`src/rtl/tick_pkg.sv`:
```
// Shared types and defaults for the tick scheduler and its channels.
package tick_pkg;

  // Config port FSM: IDLE accepts a request, PENDING waits until it can be applied.
  typedef enum logic [0:0] {
    IDLE    = 1'b0,
    PENDING = 1'b1
  } cfg_state_t;

  localparam int NCH_DEFAULT = 4;
  localparam int PW_DEFAULT  = 16;

  // Channel-select width; a single channel still gets a one-bit select.
  function automatic int chan_sel_width(input int nch);
    return (nch > 1) ? $clog2(nch) : 1;
  endfunction

endpackage

```
`src/rtl/tick_channel.sv`:
```
// One periodic tick channel: period register, interval counter and registered strobe.
module tick_channel
  import tick_pkg::*;
#(
  parameter int PW = PW_DEFAULT
) (
  input  logic          clk,
  input  logic          reset,
  input  logic          load,
  input  logic [PW-1:0] load_val,
  input  logic          sync,
  output logic          tick,
  output logic          active,
  output logic          wrap
);

  logic [PW-1:0] per_q, per_d;
  logic [PW-1:0] cnt_q, cnt_d;
  logic [PW-1:0] per_m1_s;
  logic          tick_q, tick_d;
  logic          active_q, active_d;

  // Wrap flag: the current cycle is the last one of an interval on an active channel.
  always_comb begin
    per_m1_s = {PW{1'b0}};
    if (active_q) begin
      per_m1_s = per_q - PW'(1'b1);
    end else begin
      per_m1_s = {PW{1'b0}};
    end
    wrap = active_q && (cnt_q == per_m1_s);
  end

  // Next state: sync restarts the interval, a load lands on a boundary, else count.
  always_comb begin
    per_d    = per_q;
    active_d = active_q;
    cnt_d    = cnt_q;
    tick_d   = 1'b0;
    if (sync) begin
      cnt_d  = {PW{1'b0}};
      tick_d = 1'b0;
    end else if (load) begin
      // A load on an active channel coincides with its wrap, so the old tick still fires.
      per_d    = load_val;
      active_d = (load_val != {PW{1'b0}});
      cnt_d    = {PW{1'b0}};
      tick_d   = wrap;
    end else if (active_q) begin
      if (wrap) begin
        cnt_d  = {PW{1'b0}};
        tick_d = 1'b1;
      end else begin
        cnt_d  = cnt_q + PW'(1'b1);
        tick_d = 1'b0;
      end
    end else begin
      cnt_d  = {PW{1'b0}};
      tick_d = 1'b0;
    end
  end

  // Channel state registers.
  always_ff @(posedge clk or negedge reset) begin
    if (!reset) begin
      per_q    <= {PW{1'b0}};
      cnt_q    <= {PW{1'b0}};
      tick_q   <= 1'b0;
      active_q <= 1'b0;
    end else begin
      per_q    <= per_d;
      cnt_q    <= cnt_d;
      tick_q   <= tick_d;
      active_q <= active_d;
    end
  end

  assign tick   = tick_q;
  assign active = active_q;

endmodule

```
`src/rtl/tick_scheduler.sv`:
```
// NCH-channel clock-enable scheduler with a valid/ready period config port.
module tick_scheduler
  import tick_pkg::*;
#(
  parameter  int NCH = NCH_DEFAULT,
  parameter  int PW  = PW_DEFAULT,
  localparam int CW  = chan_sel_width(NCH)
) (
  input  logic           clk,
  input  logic           reset,
  input  logic           cfg_valid,
  output logic           cfg_ready,
  input  logic [CW-1:0]  cfg_ch,
  input  logic [PW-1:0]  cfg_period,
  input  logic           sync,
  output logic [NCH-1:0] tick,
  output logic [NCH-1:0] active
);

  cfg_state_t     state_q;
  logic           ready_q;
  logic [CW-1:0]  ch_q;
  logic [PW-1:0]  period_q;

  logic [NCH-1:0] load_s;
  logic [NCH-1:0] wrap_s;
  logic [NCH-1:0] active_s;
  logic           apply_s;
  logic           valid_ch_s;

  // Decode the pending target and decide whether its new period lands on this edge.
  always_comb begin
    load_s     = {NCH{1'b0}};
    apply_s    = 1'b0;
    valid_ch_s = 1'b0;
    for (int i = 0; i < NCH; i++) begin
      if (ch_q == CW'(i)) begin
        valid_ch_s = 1'b1;
        // Inactive targets take the update at once; active ones only at their wrap.
        if ((state_q == PENDING) && !sync && (!active_s[i] || wrap_s[i])) begin
          load_s[i] = 1'b1;
          apply_s   = 1'b1;
        end else begin
          load_s[i] = 1'b0;
        end
      end else begin
        load_s[i] = 1'b0;
      end
    end
  end

  // Config FSM: accept in IDLE, hold the request in PENDING until it is applied.
  always_ff @(posedge clk or negedge reset) begin
    if (!reset) begin
      state_q  <= IDLE;
      ready_q  <= 1'b1;
      ch_q     <= {CW{1'b0}};
      period_q <= {PW{1'b0}};
    end else begin
      case (state_q)
        IDLE: begin
          if (cfg_valid && ready_q) begin
            state_q  <= PENDING;
            ready_q  <= 1'b0;
            ch_q     <= cfg_ch;
            period_q <= cfg_period;
          end else begin
            state_q  <= IDLE;
            ready_q  <= 1'b1;
          end
        end
        PENDING: begin
          // An out-of-range channel is dropped after one cycle.
          if (!valid_ch_s || apply_s) begin
            state_q <= IDLE;
            ready_q <= 1'b1;
          end else begin
            state_q <= PENDING;
            ready_q <= 1'b0;
          end
        end
        default: begin
          state_q <= IDLE;
          ready_q <= 1'b1;
        end
      endcase
    end
  end

  for (genvar g = 0; g < NCH; g++) begin : g_ch
    tick_channel #(
      .PW(PW)
    ) u_ch (
      .clk      (clk),
      .reset    (reset),
      .load     (load_s[g]),
      .load_val (period_q),
      .sync     (sync),
      .tick     (tick[g]),
      .active   (active_s[g]),
      .wrap     (wrap_s[g])
    );
  end

  assign cfg_ready = ready_q;
  assign active    = active_s;

endmodule
```
`config.mk`:
```
export PLATFORM = asap7
export DESIGN_NAME = tick_scheduler
export DESIGN_NICKNAME = d
export VERILOG_FILES = /design/src/rtl/tick_pkg.sv /design/src/rtl/tick_channel.sv /design/src/rtl/tick_scheduler.sv
export SDC_FILE = /design/constraint.sdc
export NUM_CORES = 1
export LEC_CHECK = 0
export ABC_AREA = 0
export BUFFER_PORTS_ARGS = -buffer_cell BUFx3_ASAP7_75t_R
export CAP_MARGIN = 20
export CORE_ASPECT_RATIO = 1.2
export CORE_MARGIN = 2
export CORE_UTILIZATION = 55
export CORNER = TC
export CTS_BUF_LIST = BUFx16f_ASAP7_75t_R
export DETAILED_ROUTE_END_ITERATION = 12
export GPL_TIMING_DRIVEN = 0
export PLACE_DENSITY_LB_ADDON = 0.05
export SETUP_SLACK_MARGIN = 15.0
export SYNTH_ARGS = -nofsm -noshare
export SYNTH_HDL_FRONTEND = slang
export SYNTH_SLANG_ARGS = --single-unit
```
`constraint.sdc`:
```
# times in ps, capacitances in fF
create_clock -name clk -period 550 [get_ports clk]
set_input_delay 55 -clock clk [delete_from_list [all_inputs] [get_ports clk]]
set_output_delay 55 -clock clk [all_outputs]
set_load 2 [all_outputs]
```
* Yosys cells after proc, flatten, opt, wreduce, memory -nomap -nowiden *
Index checks and enable logic that the tools add are counted.
Widths: inputs -> output; s select.

operators by class
  add/subtract/negate cells = 8
  multiply operators = 0
  div/mod/pow operators = 0
  magnitude comparators = 0
  equality and inequality tests = 7
  shifts and indexed selects = 0
  muxes and demuxes = 60
  bitwise logic cells = 2
  reduce and logical (&&, ||, !) cells = 28

operators by type and width
  kind                   count
  $mux 16                20
  $add 16x1->16 const B  4
  $eq 16x16->1           4
  $sub 16x1->16 const B  4
  $mux 1                 38
  $reduce_bool 16->1     1
  $logic_and 1x1->1      10
  $reduce_and 2->1       5
  $logic_not 1->1        6
  $logic_or 1x1->1       5
  $eq 2x2->1 const B     2
  $pmux 1 s2             2
  $eq 2x1->1 const B     1
  $logic_not 2->1        1
  $not 1->1              2

word-level totals
  register bits = 156
  bits in latches = 0
  RAM bits = 0
  memory bits (read-only) = 0
  bits of input ports = 22
  output and inout bits = 9
  logic and storage cells = 125
  memories = 0

* Longest topological paths before layout *
Gate-level depths: netlist of the first run.

  depth in word-level cells = 17
  depth in mapped cells = 12
  mapped depth without buffers = 8

* By module *
Synthesis of the first run repeated with hierarchy kept, for this count alone.

second synthesis, totals
  cell total of the unflattened synthesis = 1054
  area total of the unflattened synthesis = 151.807 um2

modules (own cells, without submodules)
  module          times used  cells an instance  area each (um2)
  tick_channel    4           238                34.482
  tick_scheduler  1           102                13.880

* Least setup slack after synthesis of the first run *
Ideal clock, no wire load.

  path kind = register -> register
  from = reg g_ch[1].u_ch.per_q[4]
  to = reg g_ch[1].u_ch.cnt_q[10]
  data arrival time = 436.7 ps
  path slack = 105.0 ps
  stages on the path, launching flop included = 12
  clock period less this slack = 445.0 ps
  path through = DFFASRHQNx1 > BUFx3 > AND4x1 > BUFx3 > AND3x1 > XNOR2x2 > OR3x1 > OA33x2 > AOI211x1 > AOI211x1 > BUFx6f > AND3x4

between the ends
  longest elaborated chain between the ends = 10
  elaborated cells on any way between the ends = 12
  classes of those cells = 1 x add/sub; 1 x eq/ne; 7 x mux; 3 x reduce/logical

RTL lines
  item                        line                  source
  from (decl)                 tick_channel.sv:17    logic [PW-1:0] per_q, per_d;
  from (signal assigned)      tick_channel.sv:66    per_q <= {PW{1'b0}};
  from (signal assigned)      tick_channel.sv:71    per_q <= per_d;
  $sub 16x1->16 (*)           tick_channel.sv:27    per_m1_s = per_q - PW'(1'b1);
  $mux 16 (*)                 tick_channel.sv:26    if (active_q) begin
  $eq 16x16->1 (*)            tick_channel.sv:31    wrap = active_q && (cnt_q == per_m1_s);
  $logic_and 1x1->1 (*)       tick_channel.sv:31
  $logic_or 1x1->1            tick_scheduler.sv:40  if ((state_q == PENDING) && !sync && (!active_s[i] || wrap_s[i])) begin
  $logic_and 1x1->1           tick_scheduler.sv:40
  $mux 1                      tick_scheduler.sv:40
  $mux 1                      tick_scheduler.sv:37  if (ch_q == CW'(i)) begin
  $mux 16 (*)                 tick_channel.sv:43    end else if (load) begin
  $mux 16 (*)                 tick_channel.sv:40    if (sync) begin
  net g_ch[1].u_ch.cnt_d[10]  tick_channel.sv:18    logic [PW-1:0] cnt_q, cnt_d;
  to (signal assigned)        tick_channel.sv:67    cnt_q <= {PW{1'b0}};
  to (signal assigned)        tick_channel.sv:72    cnt_q <= cnt_d;
  to (decl)                   tick_channel.sv:18

The timed path passes the listed nets; every way through them passes the cells marked *.
A chain may end at the register's enable or synchronous reset.

* Worst setup path after layout of the first run *
  from = reg g_ch[1].u_ch.per_q[1]
  to = reg g_ch[1].u_ch.cnt_q[9]

The elaborated chain is that of the path after synthesis.

==> results of run 1 <==
## cell usage in the layout (no fill, tap or decap), types with 40 or more instances in the layout
cell type    synthesis  layout
OR3x1               52      52
TIEHIx1              1     156
INVx1               93      97
DFFASRHQNx1        156     156
AO21x1              43      43
AOI21x1             63      63
NAND2x1             63      63
NOR2x1              40      40
BUFx2               63      63
OA21x2              51      51
XNOR2x2             40      40
OA211x2             42      42
AND3x1              95      95
## worst max-delay path, delay by kind of cell (launching register included)
family,cells,cell delay [ps]
AOI/OAI and AO/OA,3,168
xor gates and xnor gates,1,40
buffers and inverters,2,67
DFF,1,78
and+or+nand+nor,4,130
## worst max-delay path by stage
| stage | startpoint | endpoint | slack, ps | cells past startpoint |
|---|---|---|---|---|
| 2_1_floorplan | g_ch[1].u_ch.per_q[4] | g_ch[1].u_ch.cnt_q[10] | 105 | 11 |
| 3_3_place_gp | g_ch[1].u_ch.per_q[1] | g_ch[1].u_ch.cnt_q[13] | 62 | 10 |
| 3_5_place_dp | g_ch[1].u_ch.per_q[4] | g_ch[1].u_ch.cnt_q[13] | 60 | 11 |
| 4_1_cts | g_ch[1].u_ch.per_q[4] | g_ch[1].u_ch.cnt_q[13] | 54 | 11 |
| 5_1_grt | g_ch[1].u_ch.per_q[1] | g_ch[1].u_ch.cnt_q[14] | 33 | 10 |
| 6_report | g_ch[1].u_ch.per_q[1] | g_ch[1].u_ch.cnt_q[9] | 52 | 10 |
## synth_stat cells (27+ instances only)
library cell	number
AO21x1	43
INVx1	93
OR2x2	27
AOI21x1	63
AND2x2	33
NAND2x1	63
OR3x1	52
DFFASRHQNx1	156
OA21x2	51
XNOR2x2	40
NOR2x1	40
AND4x1	28
BUFx2	63
OA211x2	42
AND3x1	95
## report_power, final
part | internal (mW) | switching (mW)
sequential | 0.355 | 0.110
clock | 0.217 | 0.142
combinational | 0.241 | 0.211
total | 0.813 | 0.463
## registers in the layout, summed over array words and instances (netlist names)
register          count
ch_q                  2
g_ch.u_ch.cnt_q      64
g_ch.u_ch.per_q      64
g_ch.u_ch.tick        4
g_ch.u_ch.active      4
cfg_ready             1
state_q               1
period_q             16
## metrics by stage
| stage | hold WS (ps) | setup slack [ps] |
|---|---|---|
| after floorplan | 28.3 | 105 |
| after global placement | 62.7 | 62.3 |
| after detailed placement | 62.7 | 59.8 |
| after CTS | 2.68 | 54.2 |
| after global routing | 0.810 | 33.3 |
| final | 1.10 | 52.3 |
## cell families (layout without fill, tap and decap cells)
family	count (synthesis)	in the layout	share of synthesized area, %
AOI/OAI and AO/OA	270	270	20.4
xor gates and xnor gates	70	70	7.27
buffers and inverters	176	237	7.15
DFF	156	156	38.1
other	1	156	0.0282
and+or+nand+nor	430	430	27.1
## metal layers
layer,GRT usage [%],up-vias
M1,-,4168
M2,19.6,6166
M7,0.271,-
M6,0,6
M3,17.8,546
M5,2.02,6
M4,1.66,71
## area by class of cell
type,instances,area [µm²]
Multi-Input combinational cell,770,85.0
Tie cell,156,6.82
Timing Repair Buffer,31,3.44
Fill cell,1535,101
Sequential cell,156,59.1
Inverter,93,4.07
Buffer,83,7.04
Clock buffer,17,5.45
Clock inverter,13,0.787
Tap cell,134,3.91
==> results.py, run 1 <==
metrics = {
    "place": {
        "gp_congestion": 0.582,
        "dpl-instance-area_um2": 169,
        "dp_cells": 1423,
        "portBuffers": 29,
        "dp_hpwl_um": 2230,
    },
    "pwr": {
        "leakage_nw": 142,
        "ir_drop_v": 0.00428,
        "power.total_mw": 1.28,
        "p_per_area_mw_per_mm2": 7260,
    },
    "cells_and_area": {
        "area_delta_synth_final_pct": 13.1,
        "layout-drive-gt1-share_pct": 29.0,
        "fin_util_pct": 63.6,
        "final_cell_count_no_fill": 1453,
        "final_cell_area_um2": 176,
        "diodes": 0,
        "nets": 1330,
    },
    "clock_network": {
        "insertion_delay_ps": 65,
        "numCtsBuffers": 17,
        "clock_path_buffers": 2,
        "clk_pin_slew_ps": 12,
        "cts_setup_buffers": 0,
        "cts_max_level": 4,
        "clock-sinks": 156,
        "cts_tree": "done",
        "postCtsHoldBufs": 0,
        "cts_root_buf": "BUFx16f",
        "cts-resized-gates": 0,
    },
    "timing": {
        "setup_violations": 0,
        "rsz0062_at_grt": "false",
        "max_freq_mhz": 2010,
        "period_share_pct": 90.5,
        "relSlewSlack_pct": 62.3,
        "tightest_slew_ps": 121,
        "final-hold-violation-count": 0,
        "fin_tns_setup_ps": 0,
        "fin_skew_ps": 10.3,
        "fin_crit_ps": 498,
        "final_max_slew_viol_count": 0,
    },
    "synthesis": {
        "yosys.area.top_type": "DFFASRHQNx1",
        "yosysSeqAreaShare_pct": 38.1,
        "post_synth_num_cell_types": 42,
        "synth_flop_cell": "DFFASRHQNx1",
        "syn_area_per_cell_um2": 0.141,
        "postSynth.asyncResetShare_pct": 100,
        "synth_top_area_share_pct": 38.1,
        "ys_warn_count": 1,
        "yosys-top-cells-area": "DFFASRHQNx1, AND3x1, AOI21x1",
        "syn-cell-area_um2": 155,
        "ys_seq_elements": 156,
        "syn_inst": 1103,
    },
    "setup_path": {
        "critical_path_arrival_ps": 548,
        "slowest_delay_ps": 78,
        "worst-setup-path-type": "reg2reg",
        "startpoint_type": "flop",
        "cp_slowest_cell": "DFFASRHQNx1",
        "rrSetupSlack_ps": 52,
        "r2r_end": "g_ch[1].u_ch.cnt_q[9]",
        "r2r_start": "g_ch[1].u_ch.per_q[1]",
        "r2r_cells": 10,
        "path_max_fanout": 10,
        "worstPathCellList": "AND4x1, BUFx6f, AND3x1, XNOR2x2, OR3x1, OA33x2, AOI211x1, AOI211x1, BUFx6f, AND3x4",
        "cp.required_ps": 600,
        "endpoint_kind": "flop",
    },
    "route": {
        "dr.max_layer_used": "M7",
        "ant_nets": 0,
        "drt-initial-drc-count": 231,
        "route.m3.wl_um": 1590,
        "route.detailed.drc": 0,
        "dr.pass1.iters": 4,
        "via_per_inst": 7.55,
        "wl_m4_um": 212,
        "wirelength_um": 3030,
        "wl_per_cell_um": 2.09,
        "wl_m2_um": 1140,
        "dr_total_vias": 10963,
    },
    "global_routing": {
        "grt_max_degree": 60,
        "grt_usage_pct": 8.52,
        "grt_pass1_wl_um": 4890,
        "grt_pass1_vias": 9736,
        "grt_overflow_total": 0,
    },
    "die": {
        "die-area_um2": 433,
        "die_h_um": 22.4,
        "ios": 31,
        "row_count": 67,
        "core_region_area_um2": 276,
        "die_w_um": 19.3,
        "initial_utilization_pct": 56.2,
    },
    "worst_hold_path": {
        "hold_class": "in2async",
    },
    "flow_run": {
        "maxCapViolCount": 0,
    },
    "status": {
        "status": "complete, no violations",
    },
}
(Power assumes the default switching activity.)
==> inputs of run 2 (changes only) <==
--- a/config.mk
+++ b/config.mk
@@ -15,7 +15,9 @@
 export CTS_BUF_LIST = BUFx16f_ASAP7_75t_R
 export DETAILED_ROUTE_END_ITERATION = 12
 export GPL_TIMING_DRIVEN = 0
+export MAX_ROUTING_LAYER = M5
 export PLACE_DENSITY_LB_ADDON = 0.05
+export RECOVER_POWER = 25
 export SETUP_SLACK_MARGIN = 15.0
 export SYNTH_ARGS = -nofsm -noshare
 export SYNTH_HDL_FRONTEND = slang
==> results.py, run 2 (synthesis gave the netlist of run 1 again) <==
metrics = {
    "setup_path": {
        "critical_path_arrival_ps": 546,
        "worst-setup-path-type": "reg2reg",
        "path_max_fanout": 10,
        "endpoint_kind": "flop",
        "startpoint_type": "flop",
        "cp.required_ps": 601,
    },
    "clock_network": {
        "clk_pin_slew_ps": 13,
        "cts_max_level": 4,
        "postCtsHoldBufs": 0,
        "numCtsBuffers": 17,
        "cts-resized-gates": 0,
        "clock_path_buffers": 2,
        "clock-sinks": 156,
        "insertion_delay_ps": 63,
        "cts_tree": "done",
        "cts_setup_buffers": 0,
        "cts_root_buf": "BUFx16f",
    },
    "cells_and_area": {
        "nets": 1330,
        "reg.largest.list": "g_ch.u_ch.cnt_q x64, g_ch.u_ch.per_q x64, period_q x16",
        "diodes": 0,
        "final_cell_mix": "DFFASRHQNx1, TIEHIx1, INVx1",
        "layout-drive-gt1-share_pct": 29.0,
        "final_cell_count_no_fill": 1453,
        "fin_util_pct": 63.3,
        "area_delta_synth_final_pct": 12.6,
    },
    "timing": {
        "tightest_slew_ps": 272,
        "period_share_pct": 90.1,
        "fin_skew_ps": 8.88,
        "setup_violations": 0,
        "fin_crit_ps": 496,
        "max_freq_mhz": 2020,
        "final_max_slew_viol_count": 0,
        "rsz0062_at_grt": "false",
        "final-hold-violation-count": 0,
        "fin_tns_setup_ps": 0,
        "relSlewSlack_pct": 15.0,
    },
    "route": {
        "wirelength_um": 3030,
        "wl_m4_um": 183,
        "dr.pass1.iters": 4,
        "via_per_inst": 7.48,
        "route.m3.wl_um": 1600,
        "dr_total_vias": 10863,
        "wl_per_cell_um": 2.08,
        "drt-initial-drc-count": 223,
        "route.detailed.drc": 0,
        "wl_m2_um": 1170,
        "ant_nets": 0,
    },
    "die": {
        "die_h_um": 22.4,
        "ios": 31,
        "initial_utilization_pct": 56.2,
        "die-area_um2": 433,
        "die_w_um": 19.3,
        "core_region_area_um2": 276,
        "row_count": 67,
    },
    "place": {
        "dp_hpwl_um": 2230,
        "gp_congestion": 0.626,
        "dp_cells": 1423,
        "portBuffers": 29,
    },
    "worst_hold_path": {
        "hold_class": "in2reg",
    },
    "global_routing": {
        "grt_pass1_wl_um": 4900,
        "grt_usage_pct": 11.1,
        "grt_max_degree": 60,
        "grt_pass1_vias": 9742,
        "grt_overflow_total": 0,
    },
    "status": {
        "status": "complete, no violations",
    },
    "pwr": {
        "leakage_nw": 140,
        "p_per_area_mw_per_mm2": 7280,
        "ir_drop_v": 0.00427,
    },
    "flow_run": {
        "maxCapViolCount": 0,
    },
}
[run 2: cell count changes in the layout (fill, tap and decap cells not counted)]
cell and delta:
BUFx4f -1, BUFx2 +3, BUFx24 -2
[run 2: layout make-up]
cell class | instances | area, µm²
fillers | 1537 | 102
multi-input cells | 770 | 85.0
flip-flops and latches | 156 | 59.1
plain buffers | 83 | 7.04
tie cells | 156 | 6.82
clock buffers | 17 | 5.45
inverters | 93 | 4.07
well taps | 134 | 3.91
repair buffers | 31 | 2.67
clock inverters | 13 | 0.787
[run 2: power by group]
group / leakage [nW] / internal [mW] / total, mW / switching [mW]
Clock: 9.41 / 0.217 / 0.359 / 0.142
Combinational: 104 / 0.239 / 0.450 / 0.210
Sequential: 26.6 / 0.355 / 0.465 / 0.110
[run 2: path summary, 6_finish.rpt]
check	slack, ps	cells past startpoint	from	end
max	54	10	g_ch[1].u_ch.per_q[1]	g_ch[1].u_ch.cnt_q[9]
min	14	2	cfg_period[15]	period_q[15]
max reg2reg	54	10	g_ch[1].u_ch.per_q[1]	g_ch[1].u_ch.cnt_q[9]
min reg2reg	62	1	g_ch[2].u_ch.per_q[15]	g_ch[2].u_ch.per_q[15]
max in group asynchronous	278	2	reset	cfg_ready
min in group asynchronous	23	1	reset	g_ch[2].u_ch.cnt_q[12]
[run 2: critical path: stages, from the launching register on]
cell	delay, ps
DFFASRHQNx1	78
AND4x1	42
BUFx6f	24
AND3x1	31
XNOR2x2	40
OR3x1	30
OA33x2	38
AOI211x1	59
AOI211x1	68
BUFx6f	43
AND3x4	27
[run 2: metal layers]
layer | share of wire (%) | GRT usage, %
M2 | 39 | 19.5
M3 | 53 | 18.1
M4 | 6.0 | 1.71
M5 | 2.6 | 2.04
M6 | 0 | -
M7 | 0 | -
[run 2: stage by stage]
step | power (mW) | hold slack, ps | worst slack, ps | instance area, µm²
after floorplan | 0.843 | 28.3 | 105 | 162
after global placement | 0.912 | 62.7 | 62.2 | 169
after detailed placement | 0.918 | 62.7 | 59.7 | 169
after CTS | 1.28 | 2.60 | 54.1 | 176
after global routing | 1.31 | 10.9 | 34.8 | 175
final | 1.27 | 14.0 | 54.4 | 175
